`src/rtl/accum_alu_seq_if.sv`:
```
// Request/response bundle between a sequencing controller and the accumulator ALU.
interface accum_alu_seq_if #(
    parameter int DATA_W = 4
);
    logic [DATA_W-1:0]   Data;
    logic [2:0]          Function;
    logic                Valid;
    logic                Ready;
    logic [2*DATA_W-1:0] ALUout;
    logic                Done;
    logic                Flag;

    modport master (
        output Data, Function, Valid,
        input  Ready, ALUout, Done, Flag
    );

    modport slave (
        input  Data, Function, Valid,
        output Ready, ALUout, Done, Flag
    );
endinterface

```
`src/rtl/accum_alu_seq.sv`:
```
// Accumulator ALU: operand A is the low half of the registered result; MUL runs as a
// DATA_W-cycle shift-add loop while the other seven ops complete in one edge.
module accum_alu_seq #(
    parameter int DATA_W = 4
) (
    input logic            Clock,
    input logic            Reset_b,
    accum_alu_seq_if.slave bus
);
    localparam int RW = 2 * DATA_W;
    localparam int CW = $clog2(DATA_W + 1);

    localparam logic [0:0] IDLE    = 1'b0;
    localparam logic [0:0] MUL_RUN = 1'b1;

    localparam logic [2:0] OP_ADD  = 3'd0;
    localparam logic [2:0] OP_MUL  = 3'd1;
    localparam logic [2:0] OP_SHL  = 3'd2;
    localparam logic [2:0] OP_HOLD = 3'd3;
    localparam logic [2:0] OP_SUB  = 3'd4;
    localparam logic [2:0] OP_AND  = 3'd5;
    localparam logic [2:0] OP_OR   = 3'd6;

    localparam logic [CW-1:0]     CNT_INIT = CW'(DATA_W);
    localparam logic [CW-1:0]     CNT_ONE  = CW'(1);
    localparam logic [DATA_W:0]   SHL_LIM  = (DATA_W + 1)'(RW);

    logic [0:0]        r_state;
    logic [RW-1:0]     r_aluout;
    logic              r_flag;
    logic              r_done;
    logic [RW-1:0]     r_mcand;
    logic [DATA_W-1:0] r_mplier;
    logic [RW-1:0]     r_prod;
    logic [CW-1:0]     r_count;

    logic [DATA_W-1:0] w_a;
    logic [RW-1:0]     w_aext;
    logic [RW-1:0]     w_bext;
    logic [2*RW-1:0]   w_shl;
    logic [RW-1:0]     w_res;
    logic              w_flag;
    logic [RW-1:0]     w_pp_nxt;

    assign w_a      = r_aluout[DATA_W-1:0];
    assign w_aext   = {{DATA_W{1'b0}}, w_a};
    assign w_bext   = {{DATA_W{1'b0}}, bus.Data};
    // Shifting in double the result width keeps every bit that falls off the top.
    assign w_shl    = {{RW{1'b0}}, w_aext} << bus.Data;
    assign w_pp_nxt = r_prod + (r_mplier[0] ? r_mcand : '0);

    always_comb begin
        w_res  = '0;
        w_flag = 1'b0;
        case (bus.Function)
            OP_ADD: begin
                w_res  = w_aext + w_bext;
                w_flag = |w_res[RW-1:DATA_W];
            end
            OP_SHL: begin
                if ({1'b0, bus.Data} >= SHL_LIM) begin
                    w_res  = '0;
                    w_flag = |w_a;
                end else begin
                    w_res  = w_shl[RW-1:0];
                    w_flag = |w_shl[2*RW-1:RW];
                end
            end
            OP_HOLD: w_res = w_aext;
            OP_SUB: begin
                w_res  = w_aext - w_bext;
                w_flag = (w_a < bus.Data);
            end
            OP_AND:  w_res = w_aext & w_bext;
            OP_OR:   w_res = w_aext | w_bext;
            default: w_res = '0;
        endcase
    end

    always_ff @(posedge Clock or negedge Reset_b) begin
        if (!Reset_b) begin
            r_state  <= IDLE;
            r_aluout <= '0;
            r_flag   <= 1'b0;
            r_done   <= 1'b0;
            r_mcand  <= '0;
            r_mplier <= '0;
            r_prod   <= '0;
            r_count  <= '0;
        end else begin
            r_done <= 1'b0;
            case (r_state)
                IDLE: begin
                    if (bus.Valid) begin
                        if (bus.Function == OP_MUL) begin
                            r_mcand  <= w_aext;
                            r_mplier <= bus.Data;
                            r_prod   <= '0;
                            r_count  <= CNT_INIT;
                            r_state  <= MUL_RUN;
                        end else begin
                            r_aluout <= w_res;
                            r_flag   <= w_flag;
                            r_done   <= 1'b1;
                        end
                    end
                end
                MUL_RUN: begin
                    r_prod   <= w_pp_nxt;
                    r_mcand  <= r_mcand << 1;
                    r_mplier <= r_mplier >> 1;
                    r_count  <= r_count - CNT_ONE;
                    // Last step: publish the product in the same edge the count hits zero.
                    if (r_count == CNT_ONE) begin
                        r_aluout <= w_pp_nxt;
                        r_flag   <= |w_pp_nxt[RW-1:DATA_W];
                        r_done   <= 1'b1;
                        r_state  <= IDLE;
                    end
                end
                default: r_state <= IDLE;
            endcase
        end
    end

    assign bus.Ready  = (r_state == IDLE);
    assign bus.ALUout = r_aluout;
    assign bus.Done   = r_done;
    assign bus.Flag   = r_flag;
endmodule

```
`src/flat_wrapper.sv`:
```
// flat-port wrapper written by rule: the top's interface ports become plain ports
module accum_alu_seq_flat 
#(
    parameter int DATA_W = 4
)
  (Clock, Reset_b, bus_Data, bus_Function, bus_Valid, bus_Ready, bus_ALUout, bus_Done, bus_Flag);
  accum_alu_seq_if #(.DATA_W(DATA_W)) bus_i ();
  input logic Clock;
  input logic Reset_b;
  input wire logic [$bits(bus_i.Data)-1:0] bus_Data;
  input wire logic [$bits(bus_i.Function)-1:0] bus_Function;
  input wire logic [$bits(bus_i.Valid)-1:0] bus_Valid;
  output wire logic [$bits(bus_i.Ready)-1:0] bus_Ready;
  output wire logic [$bits(bus_i.ALUout)-1:0] bus_ALUout;
  output wire logic [$bits(bus_i.Done)-1:0] bus_Done;
  output wire logic [$bits(bus_i.Flag)-1:0] bus_Flag;
  assign bus_i.Data = bus_Data;
  assign bus_i.Function = bus_Function;
  assign bus_i.Valid = bus_Valid;
  assign bus_Ready = bus_i.Ready;
  assign bus_ALUout = bus_i.ALUout;
  assign bus_Done = bus_i.Done;
  assign bus_Flag = bus_i.Flag;
  accum_alu_seq #(.DATA_W(DATA_W)) u_core (.Clock(Clock), .Reset_b(Reset_b), .bus(bus_i));
endmodule
```
`config.mk`:
```
export PLATFORM = ihp-sg13g2
export DESIGN_NAME = accum_alu_seq_flat
export DESIGN_NICKNAME = d
export VERILOG_FILES = /design/src/rtl/accum_alu_seq_if.sv /design/src/rtl/accum_alu_seq.sv /design/src/flat_wrapper.sv
export SDC_FILE = /design/constraint.sdc
export NUM_CORES = 1
export LEC_CHECK = 0
export ABC_AREA = 1
export BUFFER_PORTS_ARGS = -buffer_cell sg13g2_buf_2
export CAP_MARGIN = 20
export CORE_MARGIN = 35
export CORE_UTILIZATION = 40
export DETAILED_ROUTE_END_ITERATION = 12
export PLACE_DENSITY = 0.71
export SLEW_MARGIN = 20
export SYNTH_ARGS = -nofsm -noshare
export SYNTH_HDL_FRONTEND = slang
export SYNTH_SLANG_ARGS = --single-unit
```
`constraint.sdc`:
```
create_clock -name Clock -period 1.5 [get_ports Clock]
set_clock_uncertainty 0.1 [all_clocks]
set_input_delay 0.075 -clock Clock [delete_from_list [all_inputs] [get_ports Clock]]
set_output_delay 0.075 -clock Clock [all_outputs]
set_load 0.02 [all_outputs]
```
==> metrics.txt, run 1 <==
status complete, no violations; DR vias 2178; Detail Placement HPWL about 6.5 mm; Root Buffer Master buf_4; Comb pwr share a little over two fifths; Hold Slack 0.0403 ns; H-tree levels 3; Synth warnings 1; initial cell density of the core 42.8%; top post-synthesis cells by area dfrbpq_1 41%, o21ai_1 8.2%, nand2_1 7.3%; row cnt 25; CP Max Fanout 4; Slew headroom 85.6%; buffer and inverter count on the worst path 2; fin util 48.6%; Clock Sinks 34; Metal2 wire length 4.12 mm; GPL Wtd Cong between 0.4 and 0.5; WL final 8.17 mm; most frequent CP cell nand2_1; Worst-Skew Late Latency between 0.2 and 0.25 ns; post-synthesis sequential area ratio 40.8%; DR WL Metal4 122 um; total core area 9530 sq um; Worst-Margin Slew approximately 0.36 ns; final std cells w/o fill 375; worst hold path class in2reg; PD cells 921 nW/um^2; final count of negative-setup-slack endpoints 0; Setup TNS 0 ns; Overall Power 4270 uW; clock transition at the registers of the reported paths 0.04 ns; Crit. End Element flip-flop; RSZ-0062 raised after global routing true; Detail Route Antenna Nets 0; clock share of power a little over a tenth; PortBufs 20; minimum clock period after layout 1.44 ns; fmax 693 MHz; share of the synthesized area in the top cell type between 40% and 50%; Tapcells 0; switch share 35.4%; post-synthesis cell count around 310; synthesized cell area 4080 sq um; Yosys top cell by area dfrbpq_1; Seq pwr share 47.5%; worst setup path class reg2reg; Crit-path slowest cell dfrbpq_2; CTS tree built; VDD IR max 7.34 mV; Pre-antenna DRT Iters 4; grt ovf 0; Avg Cell Area, Syn between 10 and 15 sq um; Arr. time, crit path 1.45 ns; Iter 0 DRT Violations 62; Unique masters post-synth 27; IO Count 21; Longest Clk Path Bufs 2; GRT Overall Usage 3.90%; Layout area overhead 13.6%; wire per inst 21.8 um; die height 171 um; fraction of layout cells with a size suffix above 1 15.7%; placed insts between 300 and 400; Top FF cell, synth dfrbpq_1; first-pass GRT wire length 13.0 mm; via/cell ratio 5.81; most common cell in the synthesized netlist inv_1; internal power 2760 uW; max-fanout violation count 0; vias in the first global route 2261; Static Leakage 0.322 uW; Final Hold Viols 0; pin count of the biggest net entering global routing 9; Commonest cells post-synth 47 x inv_1, 41 x nand2_1, 37 x o21ai_1; CP top delay family compound AO/OA/AOI/OAI gates; CP startpoint kind flip-flop; DRC 0; CP max stage delay 0.21 ns; switching pwr ~1500 uW; ANT cells 0; NumNets Final 381; Yosys reg bits 34; critical path, cell by cell nand2_1 -> inv_1 -> nor2_2 -> a21o_1 -> nand2_1 -> inv_1 -> a21oi_2 -> a21oi_2 -> o21ai_1 -> and2_1 -> nand2_1 -> a21oi_1 -> a22oi_1; area of the die 29200 sq um; Max-Cap Viols 0; Pins Over Slew Limit 0; DR WL Metal3 3.93 mm; Net Count, Synth between 300 and 400; initial antenna violation count 0; worst endpoint required time approximately 1.5 ns; Die W 171 um; crit share post-route 96.2%; cts bufs inserted 9
==> area by class of cell <==
cell class	instances	area [sq um]
fillers	594	4890
multi-input cells	220	2060
flip-flops and latches	34	1670
repair buffers	57	466
inverters	49	270
clock buffers	9	131
clock inverters	6	32.7
==> power groups by stage <==
stage	clock network (uW)	registers (uW)	logic [uW]
after floorplan	0	2060	1200
after global placement	0	2030	1700
after detailed placement	0	2030	1720
after CTS	470	2020	1730
after global routing	509	2060	2010
final	458	2030	1780
==> metrics by stage <==
stage,cell area [sq um],worst slack [ns]
floorplan,4080,0.0768
global placement,4380,0.0332
detailed placement,4380,0.0128
CTS,4560,0.00635
global route,4630,-0.0672
finish,4630,0.0569
==> routing by layer <==
metal | part of all wire [%] | up-vias | track usage [%]
Metal1 | - | 1184 | -
Metal2 | 50 | 973 | 8.36
Metal3 | 48 | 21 | 7.30
Metal4 | 1.5 | 0 | 0
Metal5 | 0 | - | 0
==> tightest hold or removal path: cells and delay by family <==
family	cells	cell delay [ns]
buf+inv	1	0.06
simple gates	2	0.13
compound gates	1	0.08
==> logic make-up after synthesis <==
family / after synthesis / share of synthesized area (%)
AO/OA/AOI/OAI: 84 / 19.6
XOR/XNOR: 5 / 1.78
buffers and inverters: 59 / 9.25
flip-flops: 34 / 40.8
multiplexers: 5 / 2.22
AND/OR/NAND/NOR: 126 / 26.4
==> placed cells by master (no fill, tap or decap), drive strengths merged, types with 4 or more instances in the layout <==
cell    count
a21o        4
a21oi      31
a22oi      12
buf        65
dfrbpq     34
inv        55
mux2        5
nand2      51
nand3      19
nor2       26
nor2b       8
nor3       12
o21ai      37
==> sequential cells by signal, summed over array words and instances (netlist names) <==
name               count
u_core.r_mcand         8
u_core.r_count         3
u_core.bus.ALUout      8
u_core.r_mplier        4
u_core.bus.Flag        1
u_core.r_prod          8
u_core.r_state         1
u_core.bus.Done        1
==> what timing repair did <==
item | 4_1_cts | 5_1_grt
endpoints found under the hold margin | 3 | 0
hold buffers | 1 | 0
resized for setup | 0 | 10
setup endpoints to repair | 0 | 8
setup buffers | 0 | 5
==> path summary, 6_finish.rpt <==
kind                                                       start                                to  slack [ns]  cells past startpoint
worst max-delay path            u_core.bus.ALUout[1]$_DFFE_PN0P_  u_core.bus.ALUout[4]$_DFFE_PN0P_        0.06                     13
worst min-delay path                                   bus_Valid     u_core.r_mcand[0]$_DFFE_PN0P_        0.04                      4
worst max register to register  u_core.bus.ALUout[1]$_DFFE_PN0P_  u_core.bus.ALUout[4]$_DFFE_PN0P_        0.06                     13
worst min register to register      u_core.r_prod[7]$_DFFE_PN0P_      u_core.r_prod[7]$_DFFE_PN0P_        0.20                      2
max in group asynchronous                                Reset_b      u_core.r_prod[6]$_DFFE_PN0P_        0.56                      4
min in group asynchronous                                Reset_b    u_core.r_mplier[0]$_DFFE_PN0P_        0.36                      2
Power figures use the tool's default switching activity.
==> run 2: changes to the inputs <==
--- a/config.mk
+++ b/config.mk
@@ -6,12 +6,11 @@
 export NUM_CORES = 1
 export LEC_CHECK = 0
 export ABC_AREA = 1
-export BUFFER_PORTS_ARGS = -buffer_cell sg13g2_buf_2
+export BUFFER_PORTS_ARGS = -buffer_cell sg13g2_buf_1
 export CAP_MARGIN = 20
 export CORE_MARGIN = 35
 export CORE_UTILIZATION = 40
 export DETAILED_ROUTE_END_ITERATION = 12
-export PLACE_DENSITY = 0.71
 export SLEW_MARGIN = 20
 export SYNTH_ARGS = -nofsm -noshare
 export SYNTH_HDL_FRONTEND = slang
==> metrics.txt, run 2 (synthesized netlist as in run 1, its figures left out) <==
GRT Overall Usage 3.92% (was 3.90%); max-fanout violation count 0 (unchanged); total core area 9530 sq um (unchanged); FF-to-FF Start u_core.r_mcand[2]$_DFFE_PN0P_ (was u_core.bus.ALUout[1]$_DFFE_PN0P_); first-pass GRT wire length 13.1 mm (was 13.0 mm); Max-Cap Viols 0 (unchanged); Iter 0 DRT Violations 111 (was 62); area of the die 29200 sq um (unchanged); hold path cells 4 (unchanged); initial antenna violation count 0 (unchanged); Arr. time, crit path 1.45 ns (about the same); DR WL Metal3 3.75 mm (was 3.93 mm); Tapcells 0 (unchanged); Detail Route Antenna Nets 0 (unchanged); DR vias 2164 (was 2178); Worst-Margin Slew 0.268 ns (was 0.361 ns); flop2flop setup slack 0.05 ns (was 0.06 ns); crit share post-route 96.7% (was 96.2%); buffer and inverter count on the worst path 1 (was 2); RR Endpoint u_core.r_prod[7]$_DFFE_PN0P_ (was u_core.bus.ALUout[4]$_DFFE_PN0P_); CP Max Fanout 4 (unchanged); WL final 8.23 mm (was 8.17 mm); H-tree levels 3 (unchanged); Final Hold Viols 0 (unchanged); status complete, no violations (unchanged); hold_sp bus_Valid (unchanged); clock transition at the registers of the reported paths 0.04 ns (about the same); Clock Sinks 34 (unchanged); Static Leakage 0.322 uW (about the same); row cnt 25 (unchanged); Worst-Skew Late Latency 0.23 ns (about the same); Hold Slack 0.0499 ns (was 0.0403 ns); Hold Path End u_core.r_mplier[3]$_DFFE_PN0P_ (was u_core.r_mcand[0]$_DFFE_PN0P_); r2r worst-path depth 16 (was 13); grt ovf 0 (unchanged); placed insts 359 (was 354); clock share of power 10.6% (was 10.7%); IO Count 21 (unchanged); RSZ-0062 raised after global routing true (unchanged); die height 171 um (unchanged); Metal2 wire length 4.37 mm (was 4.12 mm); Die W 171 um (unchanged); ANT cells 0 (unchanged); Root Buffer Master buf_4 (unchanged); vias in the first global route 2197 (was 2261); final count of negative-setup-slack endpoints 0 (unchanged); internal power 2730 uW (was 2760 uW); fmax 689 MHz (was 693 MHz); switching pwr 1510 uW (about the same); worst hold path class in2reg (unchanged); NumNets Final 386 (was 381); Pre-antenna DRT Iters 4 (unchanged); CP startpoint kind flip-flop (unchanged); cts bufs inserted 9 (unchanged); CP top delay family simple AND/OR/NAND/NOR gates (was compound AO/OA/AOI/OAI gates); critical path, cell by cell nand3_1 -> nor2b_1 -> nand2_1 -> nand2_2 -> nand2_2 -> nand2_2 -> nand2_2 -> nand2_2 -> nand2_2 -> nand2_2 -> nand2_2 -> nand2_1 -> nand2_1 -> nand3_1 -> buf_1 -> o21ai_1 (was nand2_1 -> inv_1 -> nor2_2 -> a21o_1 -> nand2_1 -> inv_1 -> a21oi_2 -> a21oi_2 -> o21ai_1 -> and2_1 -> nand2_1 -> a21oi_1 -> a22oi_1); final std cells w/o fill 380 (was 375); switch share 35.6% (was 35.4%); PD cells 917 nW/um^2 (was 921 nW/um^2); minimum clock period after layout 1.45 ns (was 1.44 ns); Comb pwr share 41.8% (about the same); most frequent cells in the layout 58 x buf_1, 51 x inv_1, 39 x nand2_1 (was 53 x inv_1, 41 x nand2_1, 37 x o21ai_1); most common cell after layout, fill and taps aside buf_1 (was inv_1); DR WL Metal4 109 um (was 122 um); pin count of the biggest net entering global routing 9 (unchanged); via/cell ratio 5.69 (was 5.81); PortBufs 20 (unchanged); worst setup path class reg2reg (unchanged); Seq pwr share 47.6% (was 47.5%); most frequent CP cell nand2_2 (was nand2_1); Detail Placement HPWL 6.58 mm (was 6.51 mm); worst endpoint required time 1.49 ns (was 1.51 ns); Crit-path slowest cell dfrbpq_1 (was dfrbpq_2); VDD IR max 8.25 mV (was 7.34 mV); CTS tree built (unchanged); initial cell density of the core 42.8% (unchanged); Pins Over Slew Limit 0 (unchanged); Longest Clk Path Bufs 2 (unchanged); Slew headroom 89.3% (was 85.6%); GPL Wtd Cong 0.484 (was 0.493); fraction of layout cells with a size suffix above 1 10.5% (was 15.7%); DRC 0 (unchanged); Crit. End Element flip-flop (unchanged); CP max stage delay 0.22 ns (was 0.21 ns); Layout area overhead 13.4% (was 13.6%); wire per inst 21.7 um (was 21.8 um)
run 2: cell types whose count changed in the layout (fill, tap and decap cells not counted), sizes merged:
cell / previous run / this run
buf: 65 / 71
dlygate4sd3: 1 / 0
run 2: worst max-delay path by stage:
| stage | cells after the start | startpoint | slack [ns] | endpoint |
|---|---|---|---|---|
| 4_1_cts | 16 | u_core.r_mplier[0]$_DFFE_PN0P_ | -0.003 | u_core.bus.Flag$_DFFE_PN0P_ |
| 5_1_grt | 15 | u_core.r_mplier[0]$_DFFE_PN0P_ | -0.07 | u_core.r_prod[7]$_DFFE_PN0P_ |
| 6_report | 16 | u_core.r_mcand[2]$_DFFE_PN0P_ | 0.05 | u_core.r_prod[7]$_DFFE_PN0P_ |
| 2_1_floorplan | 13 | u_core.bus.ALUout[1]$_DFFE_PN0P_ | 0.08 | u_core.bus.ALUout[4]$_DFFE_PN0P_ |
| 3_5_place_dp | 14 | u_core.r_mplier[0]$_DFFE_PN0P_ | -0.01 | u_core.bus.Flag$_DFFE_PN0P_ |
| 3_3_place_gp | 13 | u_core.bus.ALUout[1]$_DFFE_PN0P_ | 0.03 | u_core.bus.ALUout[4]$_DFFE_PN0P_ |
run 2: per-stage QoR:
step	setup WS (ns)	cell area, sq um	setup TNS, ns	total power (uW)	util, %
after floorplan	0.0768	4080	0	3270	-
after global placement	0.0306	4380	0	3720	46.0
after detailed placement	-0.0128	4380	-0.0188	3740	46.0
after CTS	-0.00268	4580	-0.00268	4230	48.1
after global routing	-0.0700	4630	-0.246	4560	48.6
final	0.0496	4630	0	4240	48.6
run 2: per-layer routing:
layer   global-route usage [%]  share of wire [%]
Metal2                    9.37                 53
Metal3                    6.60                 46
Metal4                       0                1.3
Metal5                       0                  0
run 2: power by group through the flow:
stage	clock, uW	sequential (uW)	combinational [uW]
finish	451	2020	1770
floorplan	0	2060	1200
global route	510	2050	2000
CTS	467	2020	1750
detailed placement	0	2030	1710
global placement	0	2020	1700
run 2: tightest hold or removal path: stages:
cell,delay (ns)
buf_1,0.06
nand4_1,0.08
nor3_1,0.05
a21o_1,0.07
run 2: final cells by class:
class                      instances  area, sq um
inverter                          49          274
clock buffer                       9          131
fill                             580         4900
timing repair buffer              62          457
multi-input combinational        220         2060
clock inverter                     6         32.7
sequential                        34         1670
run 2: timing repair:
action / CTS / global route
setup buffers: 3 / 3
pin swaps: 1 / 8
gates resized for setup: 3 / 8
endpoints found under the setup margin: 3 / 7
hold buffers: 0 / 0
==> run 3: changes to the inputs <==
--- a/config.mk
+++ b/config.mk
@@ -8,9 +8,11 @@
 export ABC_AREA = 1
 export BUFFER_PORTS_ARGS = -buffer_cell sg13g2_buf_1
 export CAP_MARGIN = 20
+export CORE_ASPECT_RATIO = 0.75
 export CORE_MARGIN = 35
 export CORE_UTILIZATION = 40
 export DETAILED_ROUTE_END_ITERATION = 12
+export RECOVER_POWER = 100
 export SLEW_MARGIN = 20
 export SYNTH_ARGS = -nofsm -noshare
 export SYNTH_HDL_FRONTEND = slang
==> metrics.txt, run 3 (synthesized netlist as in run 1, its figures left out) <==
Root Buffer Master buf_4 (unchanged); wire per inst 22.3 um (was 21.7 um); fraction of layout cells with a size suffix above 1 9.87% (was 10.5%); Worst-Skew Late Latency 0.23 ns (about the same); flop2flop setup slack 0.04 ns (was 0.05 ns); Max-Cap Viols 0 (unchanged); Pins Over Slew Limit 0 (unchanged); VDD IR max 15.6 mV (was 8.25 mV); Slew headroom 86.7% (was 89.3%); first-pass GRT wire length 13.3 mm (was 13.1 mm); ANT cells 0 (unchanged); final count of negative-setup-slack endpoints 0 (unchanged); Static Leakage 0.334 uW (was 0.322 uW); row cnt 22 (was 25); Arr. time, crit path 1.47 ns (was 1.45 ns); worst hold path class in2reg (unchanged); crit share post-route 97.5% (was 96.7%); Detail Route Antenna Nets 0 (unchanged); Final Hold Viols 0 (unchanged); via/cell ratio 5.82 (was 5.69); fmax 684 MHz (was 689 MHz); WL final 8.36 mm (was 8.23 mm); CP Max Fanout 6 (was 4); Detail Placement HPWL 6.82 mm (was 6.58 mm); grt ovf 0 (unchanged); Pre-antenna DRT Iters 4 (unchanged); cts bufs inserted 9 (unchanged); initial cell density of the core 42.2% (was 42.8%); total core area 9660 sq um (was 9530 sq um); CP startpoint kind flip-flop (unchanged); DR vias 2184 (was 2164); die height 157 um (was 171 um); PortBufs 20 (unchanged); pin count of the biggest net entering global routing 9 (unchanged); Clock Sinks 34 (unchanged); most frequent cells in the layout 54 x buf_1, 52 x inv_1, 40 x nand2_1 (was 58 x buf_1, 51 x inv_1, 39 x nand2_1); NumNets Final 381 (was 386); DRC 0 (unchanged); H-tree levels 3 (unchanged); most common cell after layout, fill and taps aside buf_1 (unchanged); final std cells w/o fill 375 (was 380); GRT Overall Usage 3.92% (about the same); worst setup path class reg2reg (unchanged); vias in the first global route 2255 (was 2197); Crit. End Element flip-flop (unchanged); initial antenna violation count 0 (unchanged); GPL Wtd Cong 0.493 (was 0.484); worst endpoint required time 1.51 ns (was 1.49 ns); minimum clock period after layout 1.46 ns (was 1.45 ns); Worst-Margin Slew 0.333 ns (was 0.268 ns); Layout area overhead 12.2% (was 13.4%); CTS tree built (unchanged); Die W 187 um (was 171 um); placed insts 357 (was 359); RSZ-0062 raised after global routing true (unchanged); quantity of hold-fixing buffers added after cts 0 (unchanged); PD cells 926 nW/um^2 (was 917 nW/um^2); Iter 0 DRT Violations 87 (was 111); IO Count 21 (unchanged); area of the die 29400 sq um (was 29200 sq um); max-fanout violation count 0 (unchanged); Setup TNS 0 ns (unchanged); Hold Slack 0.0515 ns (was 0.0499 ns); Tapcells 0 (unchanged); clock transition at the registers of the reported paths 0.04 ns (about the same); Longest Clk Path Bufs 2 (unchanged); status complete, no violations (unchanged)
-- run 3: path summary, 6_finish.rpt --
kind	startpoint	endpoint	cells after the start
worst min register to register	u_core.bus.Flag$_DFFE_PN0P_	u_core.bus.Flag$_DFFE_PN0P_	2
worst max-delay path	u_core.r_mplier[0]$_DFFE_PN0P_	u_core.bus.Flag$_DFFE_PN0P_	16
min in group asynchronous	Reset_b	u_core.r_mplier[0]$_DFFE_PN0P_	1
worst min-delay path	bus_Valid	u_core.r_mcand[0]$_DFFE_PN0P_	4
worst max register to register	u_core.r_mplier[0]$_DFFE_PN0P_	u_core.bus.Flag$_DFFE_PN0P_	16
max in group asynchronous	Reset_b	u_core.bus.ALUout[6]$_DFFE_PN0P_	2
-- run 3: per-layer routing --
metal	wire length [um]	track usage, %
Metal3	4460	7.88
Metal2	3800	7.76
Metal5	0	0
Metal4	98	0
-- run 3: area by class of cell --
| cell class | count | area [sq um] |
|---|---|---|
| multi-input cells | 220 | 2050 |
| fillers | 600 | 5080 |
| inverters | 49 | 272 |
| repair buffers | 57 | 419 |
| flip-flops and latches | 34 | 1670 |
| clock inverters | 6 | 32.7 |
| clock buffers | 9 | 131 |
-- run 3: per-stage QoR --
step           setup slack, ns  utilization [%]  instance area, sq um  power (uW)
5_1_grt                 -0.125             47.4                  4580        4540
3_3_place_gp            0.0406             45.2                  4370        3720
2_1_floorplan           0.0768                -                  4080        3270
3_5_place_dp           0.00493             45.2                  4370        3750
4_1_cts                 0.0290             47.0                  4540        4220
6_report                0.0370             47.4                  4580        4240
-- run 3: where the power goes --
part	switching [uW]	internal, uW	total, uW
clock network	225	232	457
logic	1090	657	1750
registers	208	1830	2030
-- run 3: repair_timing --
| item | in CTS | in global routing |
|---|---|---|
| setup buffers | 0 | 3 |
| endpoints found under the setup margin | 1 | 7 |
| gates resized for setup | 3 | 6 |
| pin swaps | 3 | 2 |
-- run 3: critical path, cell delays in order, from the launching register on --
cell and delay [ns]:
dfrbpq_2 0.21, nand3_1 0.11, o21ai_1 0.14, nand2_1 0.09, nand2_2 0.05, nand2_2 0.05
nand2_2 0.04, nand2_2 0.05, nand2_2 0.04, nand2_2 0.05, nand2_2 0.05, nand2_2 0.05
nand3_1 0.04, nand3_1 0.13, nand2_1 0.06, nand2_1 0.05, nand2_1 0.03
